==> src/rtl/page_buffer_reader.sv <==
// page_buffer_reader: reads a contiguous run of bits from a 1024x1 page buffer.
// The buffer has registered read data and an active-low read enable. Bits are
// packed MSB-first into bytes, and each byte is handed downstream over a
// valid/ready handshake. Every output comes straight from a flop.
module page_buffer_reader (
    input  logic        MCLK,
    input  logic        RESET,
    input  logic        START,
    input  logic [9:0]  STARTADDR,
    input  logic [10:0] BITCOUNT,
    output logic        BUSY,
    output logic        DONE,
    output logic [9:0]  RDADDR,
    output logic        nRDCLKEN,
    input  logic        RAMDOUT,
    output logic [7:0]  BYTE_DATA,
    output logic        BYTE_VALID,
    input  logic        BYTE_READY
);

    typedef enum logic [2:0] {
        S_IDLE    = 3'd0,
        S_FETCH   = 3'd1,
        S_DRAIN   = 3'd2,
        S_PRESENT = 3'd3,
        S_FINISH  = 3'd4
    } state_t;

    state_t      r_state;
    state_t      w_next_state;
    logic [9:0]  r_addr;        // doubles as RDADDR: always the last address read
    logic [10:0] r_remaining;   // bits still to be read
    logic [2:0]  r_bitpos;      // read index within the current byte
    logic        r_cap_valid;   // a read was issued last cycle, so RAMDOUT is live
    logic [2:0]  r_cap_pos;     // byte position that the live RAMDOUT bit belongs to
    logic [7:0]  r_shift;
    logic [7:0]  r_byte;
    logic        r_busy;
    logic        r_done;
    logic        r_valid;
    logic        r_nrdclken;
    logic [10:0] w_count;
    logic [7:0]  w_shift_next;
    logic        w_busy;
    logic        w_done;
    logic        w_valid;
    logic        w_nrdclken;

    assign w_count = (BITCOUNT > 11'd1024) ? 11'd1024 : BITCOUNT;

    // State register
    always_ff @(posedge MCLK) begin
        if (RESET) begin
            r_state <= S_IDLE;
        end else begin
            r_state <= w_next_state;
        end
    end

    // Next-state logic
    always_comb begin
        w_next_state = r_state;
        case (r_state)
            S_IDLE: begin
                if (START) begin
                    w_next_state = (w_count == 11'd0) ? S_FINISH : S_FETCH;
                end else begin
                    w_next_state = S_IDLE;
                end
            end
            S_FETCH: begin
                // The read issued this cycle is the last one for the current byte.
                if ((r_bitpos == 3'd7) || (r_remaining == 11'd1)) begin
                    w_next_state = S_DRAIN;
                end else begin
                    w_next_state = S_FETCH;
                end
            end
            S_DRAIN: w_next_state = S_PRESENT;
            S_PRESENT: begin
                if (BYTE_READY) begin
                    w_next_state = (r_remaining != 11'd0) ? S_FETCH : S_FINISH;
                end else begin
                    w_next_state = S_PRESENT;
                end
            end
            S_FINISH: w_next_state = S_IDLE;
            default:  w_next_state = S_IDLE;
        endcase
    end

    // Output decode from the next state, so the registered outputs line up with the state
    always_comb begin
        w_busy     = 1'b0;
        w_done     = 1'b0;
        w_valid    = 1'b0;
        w_nrdclken = 1'b1;
        case (w_next_state)
            S_FETCH: begin
                w_busy     = 1'b1;
                w_nrdclken = 1'b0;
            end
            S_DRAIN:   w_busy = 1'b1;
            S_PRESENT: begin
                w_busy  = 1'b1;
                w_valid = 1'b1;
            end
            S_FINISH:  w_done = 1'b1;
            default:   w_busy = 1'b0;
        endcase
    end

    // Output registers
    always_ff @(posedge MCLK) begin
        if (RESET) begin
            r_busy     <= 1'b0;
            r_done     <= 1'b0;
            r_valid    <= 1'b0;
            r_nrdclken <= 1'b1;
        end else begin
            r_busy     <= w_busy;
            r_done     <= w_done;
            r_valid    <= w_valid;
            r_nrdclken <= w_nrdclken;
        end
    end

    // Address and bit counters; the address only advances on entry to another read
    always_ff @(posedge MCLK) begin
        if (RESET) begin
            r_addr      <= 10'd0;
            r_remaining <= 11'd0;
            r_bitpos    <= 3'd0;
        end else begin
            case (r_state)
                S_IDLE: begin
                    if (START) begin
                        r_addr      <= STARTADDR;
                        r_remaining <= w_count;
                        r_bitpos    <= 3'd0;
                    end
                end
                S_FETCH: begin
                    r_remaining <= r_remaining - 11'd1;
                    r_bitpos    <= r_bitpos + 3'd1;
                    if (w_next_state == S_FETCH) begin
                        r_addr <= r_addr + 10'd1;
                    end
                end
                S_PRESENT: begin
                    if (w_next_state == S_FETCH) begin
                        r_addr   <= r_addr + 10'd1;
                        r_bitpos <= 3'd0;
                    end
                end
                default: r_remaining <= r_remaining;
            endcase
        end
    end

    // Place the live RAMDOUT bit into its byte position, MSB first
    always_comb begin
        w_shift_next = r_shift;
        if (r_cap_valid) begin
            w_shift_next[3'd7 - r_cap_pos] = RAMDOUT;
        end else begin
            w_shift_next = r_shift;
        end
    end

    // Capture pipeline; byte assembly is cleared at the start of each byte
    always_ff @(posedge MCLK) begin
        if (RESET) begin
            r_cap_valid <= 1'b0;
            r_cap_pos   <= 3'd0;
            r_shift     <= 8'h00;
            r_byte      <= 8'h00;
        end else begin
            r_cap_valid <= (r_state == S_FETCH);
            r_cap_pos   <= r_bitpos;
            if ((r_state != S_FETCH) && (w_next_state == S_FETCH)) begin
                r_shift <= 8'h00;
            end else begin
                r_shift <= w_shift_next;
            end
            if (r_state == S_DRAIN) begin
                r_byte <= w_shift_next;
            end
        end
    end

    assign BUSY       = r_busy;
    assign DONE       = r_done;
    assign BYTE_VALID = r_valid;
    assign nRDCLKEN   = r_nrdclken;
    assign RDADDR     = r_addr;
    assign BYTE_DATA  = r_byte;

endmodule

==> config.mk <==
export PLATFORM = ihp-sg13g2
export DESIGN_NAME = page_buffer_reader
export DESIGN_NICKNAME = d
export VERILOG_FILES = /design/src/rtl/page_buffer_reader.sv
export SDC_FILE = /design/constraint.sdc
export NUM_CORES = 1
export LEC_CHECK = 0
export BUFFER_PORTS_ARGS = -buffer_cell sg13g2_buf_2
export CAP_MARGIN = 20
export CORE_ASPECT_RATIO = 1.75
export CORE_MARGIN = 20
export CORE_UTILIZATION = 55
export CTS_CLUSTER_DIAMETER = 40
export DETAILED_ROUTE_END_ITERATION = 16
export GPL_ROUTABILITY_DRIVEN = 0
export GPL_TIMING_DRIVEN = 0
export PLACE_DENSITY = 0.79
export SLEW_MARGIN = 25
export SYNTH_ARGS = -nofsm -noshare
export SYNTH_HDL_FRONTEND = slang
export SYNTH_SLANG_ARGS = --single-unit
==> constraint.sdc <==
create_clock -name MCLK -period 2.15 [get_ports MCLK]
set_clock_uncertainty 0.1 [all_clocks]
set_input_delay 0.215 -clock MCLK [delete_from_list [all_inputs] [get_ports MCLK]]
set_output_delay 0.215 -clock MCLK [all_outputs]
set_load 0.1 [all_outputs]
==> reports/qor.yml, run 1 <==
status:
  run_status: "complete, no violations"
finish:
  area_delta_synth_final_pct: 20.2
  final_cell_mix: "dfrbpq_1 (50), tiehi (50), buf_2 (48)"
  diodes: 0
  nets: 462
  final_core_util_pct: 70.0
  final_cells: 440
  drive_above_1_share_pct: 15.0
  fillers: 466
critical_path:
  critPathLaunchType: "register"
  criticalPathCategory: "register to register"
  critPathSlowestCell: "a221oi_1"
  crit_chain: "buf_2, buf_1, and2_1, buf_4, buf_1, a221oi_1, a21o_1, buf_8, buf_2, mux2_1, o21ai_1"
  cp.required_ns: 2.15
  arrival_ns: 1.97
  slowest_delay_ns: 0.29
  cp_top_family: "buffers and inverters"
  timing.critical_path.fanout_max: 8
  path_buf_inv: 6
  cp-end-kind: "register"
clock_network:
  cts_tree: "built"
  root_buffer: "buf_4"
  clk_path_buf_depth: 2
  hold_buffers: 0
  cts_num_sinks: 50
  htreeDepth: 3
  insertion_delay_ns: 0.23
  cts.reportedPaths.clkPinSlew_ns: 0.05
  cts_buffers: 9
route:
  vias: 2587
  wl_per_cell_um: 23.4
  ant_nets: 0
  dr.pass1.iters: 4
  post-route-drc-count: 0
  routed_via_density: 5.88
  drtIter0Drc: 146
  drt_wl_total_um: 10300
pwr:
  p_leak_nw: 183
  p_per_area_nw_per_um2: 356
  irDropWorstVdd_uv: 8170
  swShare_pct: 24.4
  p_clk_share_pct: 16.9
  switchingPower_uw: 529
  pwr-share-comb_pct: 19.6
  p_seq_share_pct: 63.4
  internal_power_mw: 1.64
global_routing:
  grtUsageTotal_pct: 7.79
  grt_pass1_vias: 2516
  grt_overflow: 0
  grt_max_degree: 9
  antenna_found_initial: 0
  grt_pass1_wl_um: 16200
timing:
  fmax_ghz: 0.509
  setup-tns-final_ns: 0
  setup_violations: 0
  min_period_over_period_pct: 91.4
  timing.final.ws_setup_ns: 0.184
  hold_viol_final: 0
  slew_headroom_pct: 83.2
  period_needed_ns: 1.97
  tightest_slew_ns: 0.422
  grt_setup_unrepaired: "false"
  hold_ws_ns: 0.0659
  drv_fanout: 0
  drv_slew: 0
placed_design:
  post-dp-hpwl_um: 8310
  dp_slack_ns: 0.143
  io_buffer_count: 46
  dp.cells: 424
yosys:
  yosysUniqueCellTypes: 30
  synthTopCellsByArea: "dfrbpq_1 (48%), nor2_1 (6.6%), mux2_1 (6.1%), a21oi_1 (3.8%), nand3_1 (3.6%)"
  synth_area_um2: 5070
  seq_area_frac_synth_pct: 48.3
  synth-seq-cells: 50
  synth_area_per_cell_um2: 15.9
  synth_cells: 318
  ys.warnings.count: 1
  yosysTopAreaCell: "dfrbpq_1"
  synth_top_cell_area_share_pct: 48.3
die:
  die_h_um: 167
  core_um2: 8710
  ioPinCount: 48
  fp.dieW_um: 113
  rows: 32
  start_util_pct: 58.2
  dieArea_um2: 18800
  tapCellCount: 0
flow_run:
  drv_cap: 0
hold_path:
  hold_class: "input pin to register"
## final timing paths
kind	from	endpoint	slack (ns)	cells past startpoint
worst max register to register	r_state[0]$_SDFF_PP0_	RDADDR[6]$_SDFFE_PP0P_	0.18	11
worst min register to register	r_bitpos[2]$_SDFFE_PP0P_	r_cap_pos[2]$_SDFF_PP0_	0.22	2
worst min-delay path	BITCOUNT[4]	r_remaining[4]$_SDFFE_PP0P_	0.07	3
worst max-delay path	r_state[0]$_SDFF_PP0_	RDADDR[6]$_SDFFE_PP0P_	0.18	11
## Yosys cell counts
library cell,count
nand3_1,20
nor3_2,2
buf_1,8
buf_2,1
or2_1,4
tiehi,1
a22oi_1,10
dfrbpq_1,50
buf_4,1
nor2_1,46
and4_1,4
a21o_1,6
nand2_1,18
o21ai_1,19
a21oi_1,21
nand4_1,7
a221oi_1,6
nor4_1,2
nand2b_1,9
and2_1,7
nor2b_1,13
nor3_1,20
and3_1,1
nor4_2,4
buf_8,1
mux2_1,17
or3_1,1
nand3b_1,4
nand2_2,1
inv_1,14
## cells by family (layout without fill, tap and decap cells)
| family | count (synthesis) | in the layout | share of synthesized area (%) |
|---|---|---|---|
| muxes | 17 | 17 | 6.08 |
| and+or+nand+nor | 163 | 163 | 29.4 |
| DFF | 50 | 50 | 48.3 |
| buffers and inverters | 25 | 98 | 3.58 |
| AOI/OAI and AO/OA | 62 | 62 | 12.5 |
| other | 1 | 50 | 0.143 |
## metal layers
layer   wire [um]  global-route usage (%)
Metal2       6090                    22.4
Metal3       3740                    10.0
Metal5          6                       0
Metal4        458                   0.201
## worst register-to-register path: cells and delay by family, from the launching register on
| kind | cells | stage delay [ns] |
|---|---|---|
| mux | 1 | 0.19 |
| simple gates | 1 | 0.11 |
| compound gates | 3 | 0.56 |
| buf+inv | 6 | 0.69 |
| flops | 1 | 0.19 |
## sequential cells by signal (all words and copies together) (netlist names), 3 cells and up
name         count
r_remaining     11
RDADDR          10
BYTE_DATA        8
r_shift          8
r_bitpos         3
r_cap_pos        3
r_state          3
## through the flow
| stage | instance area, um2 | total power, mW |
|---|---|---|
| finish | 6100 | 2.17 |
| global route | 6100 | 2.25 |
| CTS | 6090 | 2.17 |
| detailed placement | 5920 | 1.81 |
| global placement | 5840 | 1.79 |
| floorplan | 5430 | 1.70 |
## timing repair
action	in CTS	in global routing
setup buffers	0	1
resized for setup	0	1
endpoints found under the setup margin	0	1
## power groups by stage
| stage | Combinational, mW | Sequential, mW | Clock, mW |
|---|---|---|---|
| floorplan | 0.216 | 1.48 | 0 |
| global placement | 0.404 | 1.39 | 0 |
| detailed placement | 0.419 | 1.39 | 0 |
| CTS | 0.421 | 1.37 | 0.377 |
| global route | 0.458 | 1.38 | 0.407 |
| finish | 0.425 | 1.38 | 0.367 |
## area by class of cell
class / count / area [um2] / area share (%)
flip-flops and latches: 50 / 2450 / 40.2
multi-input cells: 242 / 2430 / 39.9
repair buffers: 58 / 506 / 8.30
tie cells: 50 / 363 / 5.95
clock buffers: 9 / 131 / 2.14
plain buffers: 11 / 105 / 1.73
inverters: 14 / 76.2 / 1.25
clock inverters: 6 / 32.7 / 0.536
(Power assumes the default switching activity.)
==> run 2, diff against run 1 <==
--- a/config.mk
+++ b/config.mk
@@ -14,7 +14,7 @@
 export DETAILED_ROUTE_END_ITERATION = 16
 export GPL_ROUTABILITY_DRIVEN = 0
 export GPL_TIMING_DRIVEN = 0
-export PLACE_DENSITY = 0.79
+export PLACE_DENSITY_LB_ADDON = 0.08
 export SLEW_MARGIN = 25
 export SYNTH_ARGS = -nofsm -noshare
 export SYNTH_HDL_FRONTEND = slang
==> run 2 against run 1 <==
  * Worst hold slack improved by 0.0096 ns
  * Total power rose by 0.36%
  * First-iteration DRC count fell by 2.1%
  * Core utilization barely moved
  * Critical path depth did not move
  * Die area did not move
  * Clock power rose by 2%
  * Largest cell class unchanged
==> reports/qor.yml, run 2 (same netlist as run 1, synthesis figures left out) <==
die:
  core_um2: 8710  # unchanged
  rows: 32  # unchanged
  tapCellCount: 0  # unchanged
  fp.dieW_um: 113  # unchanged
  ioPinCount: 48  # unchanged
  start_util_pct: 58.2  # unchanged
  die_h_um: 167  # unchanged
  dieArea_um2: 18800  # unchanged
timing:
  timing.final.ws_setup_ns: 0.129  # -0.0552 ns
  grt_setup_unrepaired: "false"
  hold_viol_final: 0  # unchanged
  tightest_slew_ns: 0.478  # +0.0563 ns
  setup-tns-final_ns: 0  # unchanged
  min_period_over_period_pct: 94.0  # +2.6 points
  drv_fanout: 0  # unchanged
  hold_ws_ns: 0.0755  # +0.00958 ns
  setup_violations: 0  # unchanged
  drv_slew: 0  # unchanged
  fmax_ghz: 0.495  # -2.7%
  slew_headroom_pct: 80.9  # -2.2 points
  period_needed_ns: 2.02  # +0.0552 ns
finish:
  final_cell_mix: "dfrbpq_1 (50), tiehi (50), buf_2 (47)"
  regMostFlops: "r_remaining"
  multiInputGateArea_um2: 2440  # +0.22%
  final_cells: 439  # -0.23%
  area_delta_synth_final_pct: 20.1  # about the same
  final_cell_area_um2: 6090  # about the same
  final_core_util_pct: 70.0  # about the same
  fillers: 445  # -4.5%
  nets: 461  # -0.22%
  drive_above_1_share_pct: 15.0  # +0.034 points
  largest_reg_flops: 11  # unchanged
  final-seq-area_um2: 2450  # unchanged
  diodes: 0  # unchanged
global_routing:
  grt_overflow: 0  # unchanged
  grt_pass1_wl_um: 16700  # +3.1%
  antenna_found_initial: 0  # unchanged
  grt_pass1_vias: 2541  # +0.99%
  grtUsageTotal_pct: 8.06  # +0.27 points
  grt_max_degree: 9  # unchanged
route:
  drt_wl_total_um: 10600  # +3.1%
  post-route-drc-count: 0  # unchanged
  routed_via_density: 5.96  # +1.4%
  dr_wl_metal3_um: 3790  # +1.4%
  ant_nets: 0  # unchanged
  dr.pass1.iters: 4  # unchanged
  route.metal4.wl_um: 451  # -1.5%
  metal2_length_um: 6370  # +4.6%
  wl_per_cell_um: 24.2  # +3.3%
  drtIter0Drc: 143  # -2.1%
  vias: 2617  # +1.2%
clock_network:
  clk_path_buf_depth: 2  # unchanged
  cts_tree: "built"
  cts_buffers: 9  # unchanged
  root_buffer: "buf_4"
  insertion_delay_ns: 0.24  # about the same
  htreeDepth: 3  # unchanged
  post-cts-setup-buffers: 0  # unchanged
  hold_buffers: 0  # unchanged
  cts_num_sinks: 50  # unchanged
  cts.reportedPaths.clkPinSlew_ns: 0.05  # about the same
flow_run:
  drv_cap: 0  # unchanged
critical_path:
  critPathLaunch: "r_state[0]$_SDFF_PP0_"
  arrival_ns: 2.02  # +0.05 ns
  cp.required_ns: 2.15  # about the same
  cp-end-kind: "register"
  criticalPathCategory: "register to register"
  reg2reg_depth: 11  # unchanged
  timing.rr.start: "r_state[0]$_SDFF_PP0_"
  r2r-end: "RDADDR[3]$_SDFFE_PP0P_"
  rrSetupSlack_ns: 0.13  # -0.06 ns
  timing.critical_path.fanout_max: 8  # unchanged
  critPathLaunchType: "register"
placed_design:
  place_area_um2: 5920  # unchanged
  io_buffer_count: 46  # unchanged
  dp_slack_ns: 0.158  # +0.0154 ns
  post-dp-hpwl_um: 8530  # +2.7%
  dp.cells: 424  # unchanged
pwr:
  p_per_area_nw_per_um2: 357  # +0.42%
  irDropWorstVdd_uv: 3130  # -62%
  total_power_mw: 2.18  # +0.36%
  p_leak_nw: 186  # +2.1%
hold_path:
  holdCritStartpoint: "STARTADDR[0]"
  hold_class: "input pin to register"
  min_to: "RDADDR[0]$_SDFFE_PP0P_"
  hold_depth: 3  # unchanged
status:
  run_status: "complete, no violations"
-- run 2: cell types whose count changed in the layout (fill, tap and decap cells not counted), sizes merged --
cell,change
buf,-1
-- run 2: area by class of cell --
cell class / instances / share of cell area, %
inverter: 14 / 1.25
buffer: 11 / 1.73
multi-input combinational: 242 / 40.0
sequential: 50 / 40.2
clock buffer: 9 / 2.14
timing repair buffer: 57 / 8.16
clock inverter: 6 / 0.536
tie: 50 / 5.96
-- run 2: power breakdown --
| group | switching [mW] | internal, mW |
|---|---|---|
| clock | 0.210 | 0.163 |
| sequential | 0.0426 | 1.33 |
| combinational | 0.284 | 0.142 |
| total | 0.537 | 1.64 |
-- run 2: what timing repair did --
action	CTS	global route
endpoints found under the hold margin	0	0
setup endpoints to repair	0	1
gates resized for setup	0	1
-- run 2: worst max path at each step --
stage | slack (ns) | endpoint | cells past startpoint
floorplan | 0.44 | RDADDR[4]$_SDFFE_PP0P_ | 8
finish | 0.13 | RDADDR[3]$_SDFFE_PP0P_ | 11
global route | 0.02 | RDADDR[3]$_SDFFE_PP0P_ | 11
global placement | 0.46 | RDADDR[5]$_SDFFE_PP0P_ | 7
detailed placement | 0.16 | RDADDR[3]$_SDFFE_PP0P_ | 11
CTS | 0.14 | RDADDR[3]$_SDFFE_PP0P_ | 11
-- run 2: worst max-delay path, cell delays in order (launching register included) --
cell,delay (ns)
dfrbpq_1,0.21
buf_2,0.10
buf_1,0.14
and2_1,0.10
buf_4,0.08
buf_1,0.14
a221oi_1,0.26
a21o_1,0.17
buf_8,0.09
buf_1,0.20
mux2_1,0.21
o21ai_1,0.10
-- run 2: layer usage --
metal	part of all wire (%)	global-route usage, %
Metal2	60	24.0
Metal3	36	9.86
Metal4	4.2	0
Metal5	0	0
==> run 3, diff against run 2 <==
--- a/config.mk
+++ b/config.mk
@@ -8,8 +8,7 @@
 export BUFFER_PORTS_ARGS = -buffer_cell sg13g2_buf_2
 export CAP_MARGIN = 20
 export CORE_ASPECT_RATIO = 1.75
-export CORE_MARGIN = 20
-export CORE_UTILIZATION = 55
+export CORE_UTILIZATION = 58
 export CTS_CLUSTER_DIAMETER = 40
 export DETAILED_ROUTE_END_ITERATION = 16
 export GPL_ROUTABILITY_DRIVEN = 0
==> run 3 against run 2 <==
  * Clock power is essentially flat
  * Register-to-register slack is essentially flat
  * Sequential share of layout area is essentially flat
  * Core utilization grew 1.9 points
  * Via count shrank 0.27%
  * Combinational power is essentially flat
  * Worst setup slack lost 0.0025 ns
  * Final area is essentially flat
  * Wire length shrank 2.5%
  * Worst hold slack lost 0.0087 ns
  * Highest routed layer is now Metal5
==> reports/qor.yml, run 3 (same netlist as run 1, synthesis figures left out) <==
status:
  run_status: "complete, no violations"
finish:
  fillers: 430  # -3.4%
  final_cells: 440  # +0.23%
  regMostFlops: "r_remaining"
  largest_reg_flops: 11  # unchanged
  final_cell_mix: "dfrbpq_1 (50), tiehi (50), buf_2 (47)"
  nets: 462  # +0.22%
  diodes: 0  # unchanged
  final_cell_area_um2: 6090  # about the same
  drive_above_1_share_pct: 14.8  # -0.26 points
  area_delta_synth_final_pct: 20.2  # about the same
pwr:
  p_leak_nw: 173  # -7.2%
  p_per_area_nw_per_um2: 357  # about the same
  irDropWorstVdd_uv: 2990  # -4.6%
clock_network:
  cts_tree: "built"
  clk_path_buf_depth: 2  # unchanged
  hold_buffers: 0  # unchanged
  insertion_delay_ns: 0.23  # about the same
  cts.reportedPaths.clkPinSlew_ns: 0.05  # about the same
  cts_num_sinks: 50  # unchanged
  cts_buffers: 9  # unchanged
  htreeDepth: 3  # unchanged
  root_buffer: "buf_4"
die:
  ioPinCount: 48  # unchanged
  rows: 32  # unchanged
  start_util_pct: 59.8  # +1.6 points
  core_um2: 8480  # -2.7%
  fp.dieW_um: 106  # -6.1%
  die_h_um: 159  # -5.0%
  dieArea_um2: 16800  # -11%
  tapCellCount: 0  # unchanged
placed_design:
  post-dp-hpwl_um: 8300  # -2.7%
  io_buffer_count: 46  # unchanged
  place_area_um2: 5920  # unchanged
  dp.cells: 424  # unchanged
timing:
  setup-tns-final_ns: 0  # unchanged
  drv_fanout: 0  # unchanged
  fmax_ghz: 0.494  # -0.12%
  hold_viol_final: 0  # unchanged
  tightest_slew_ns: 0.425  # -0.0531 ns
  min_period_over_period_pct: 94.1  # +0.11 points
  period_needed_ns: 2.02  # +0.00246 ns
  drv_slew: 0  # unchanged
  hold_ws_ns: 0.0668  # -0.00867 ns
  slew_headroom_pct: 83.1  # +2.1 points
  setup_violations: 0  # unchanged
critical_path:
  timing.critical_path.fanout_max: 8  # unchanged
  criticalPathCategory: "register to register"
  arrival_ns: 2.03  # about the same
  cp.required_ns: 2.15  # about the same
  critPathLaunchType: "register"
  cp-end-kind: "register"
route:
  drt_wl_total_um: 10400  # -2.5%
  routed_via_density: 5.93  # -0.49%
  drtIter0Drc: 209  # +46%
  vias: 2610  # -0.27%
  dr.pass1.iters: 4  # unchanged
  post-route-drc-count: 0  # unchanged
  ant_nets: 0  # unchanged
  wl_per_cell_um: 23.5  # -2.7%
hold_path:
  hold_class: "input pin to register"
global_routing:
  grt_pass1_vias: 2532  # -0.35%
  grt_overflow: 0  # unchanged
  grtUsageTotal_pct: 9.01  # +0.95 points
  grt_pass1_wl_um: 16600  # -0.47%
  grt_max_degree: 9  # unchanged
  antenna_found_initial: 0  # unchanged
flow_run:
  drv_cap: 0  # unchanged
-- run 3: changes by cell type in the layout (fill, tap and decap cells not counted), sizes merged --
cell,change
buf,+1
-- run 3: cell type report --
class | count | area, um2 | share of cell area, %
Clock buffer | 9 | 131 | 2.14
Sequential cell | 50 | 2450 | 40.2
Clock inverter | 6 | 32.7 | 0.536
Inverter | 14 | 76.2 | 1.25
Multi-Input combinational cell | 242 | 2430 | 39.9
Tie cell | 50 | 363 | 5.95
Buffer | 11 | 105 | 1.73
Timing Repair Buffer | 58 | 504 | 8.28
-- run 3: worst paths after layout --
path	cells after the start	from	slack [ns]	end
setup / recovery	11	r_state[0]$_SDFF_PP0_	0.13	RDADDR[6]$_SDFFE_PP0P_
hold / removal	3	STARTADDR[0]	0.07	RDADDR[0]$_SDFFE_PP0P_
setup reg to reg	11	r_state[0]$_SDFF_PP0_	0.13	RDADDR[6]$_SDFFE_PP0P_
hold reg to reg	2	BYTE_DATA[6]$_SDFFE_PP0P_	0.22	BYTE_DATA[6]$_SDFFE_PP0P_
-- run 3: routing by layer --
layer   global-route usage [%]  vias to the layer above  wire [um]
Metal3                    10.9                       87       3640
Metal4                   0.638                        4        538
Metal1                       -                     1360          -
Metal5                       0                        -         17
Metal2                    26.1                     1159       6160
-- run 3: repair_timing --
action,CTS,global route
endpoints found under the setup margin,0,1
gates resized for setup,0,0
setup buffers,0,1
-- run 3: report_power, final --
group	switching (mW)	internal, mW
Sequential	0.0424	1.33
Clock	0.209	0.163
Combinational	0.285	0.142
-- run 3: through the flow --
| stage | util, % | total power [mW] | setup slack (ns) |
|---|---|---|---|
| 2_1_floorplan | - | 1.70 | 0.440 |
| 3_3_place_gp | 68.9 | 1.79 | 0.450 |
| 3_5_place_dp | 69.9 | 1.81 | 0.159 |
| 4_1_cts | 71.8 | 2.18 | 0.139 |
| 5_1_grt | 71.9 | 2.27 | -0.0165 |
| 6_report | 71.9 | 2.17 | 0.126 |
-- run 3: critical path: stages (launching register included) --
cell and delay, ns:
dfrbpq_1 0.20, buf_2 0.09, buf_1 0.15, and2_1 0.11, buf_4 0.07, buf_1 0.14, a221oi_1 0.27, a21o_1 0.17
buf_8 0.09, buf_1 0.20, mux2_1 0.21, o21ai_1 0.09
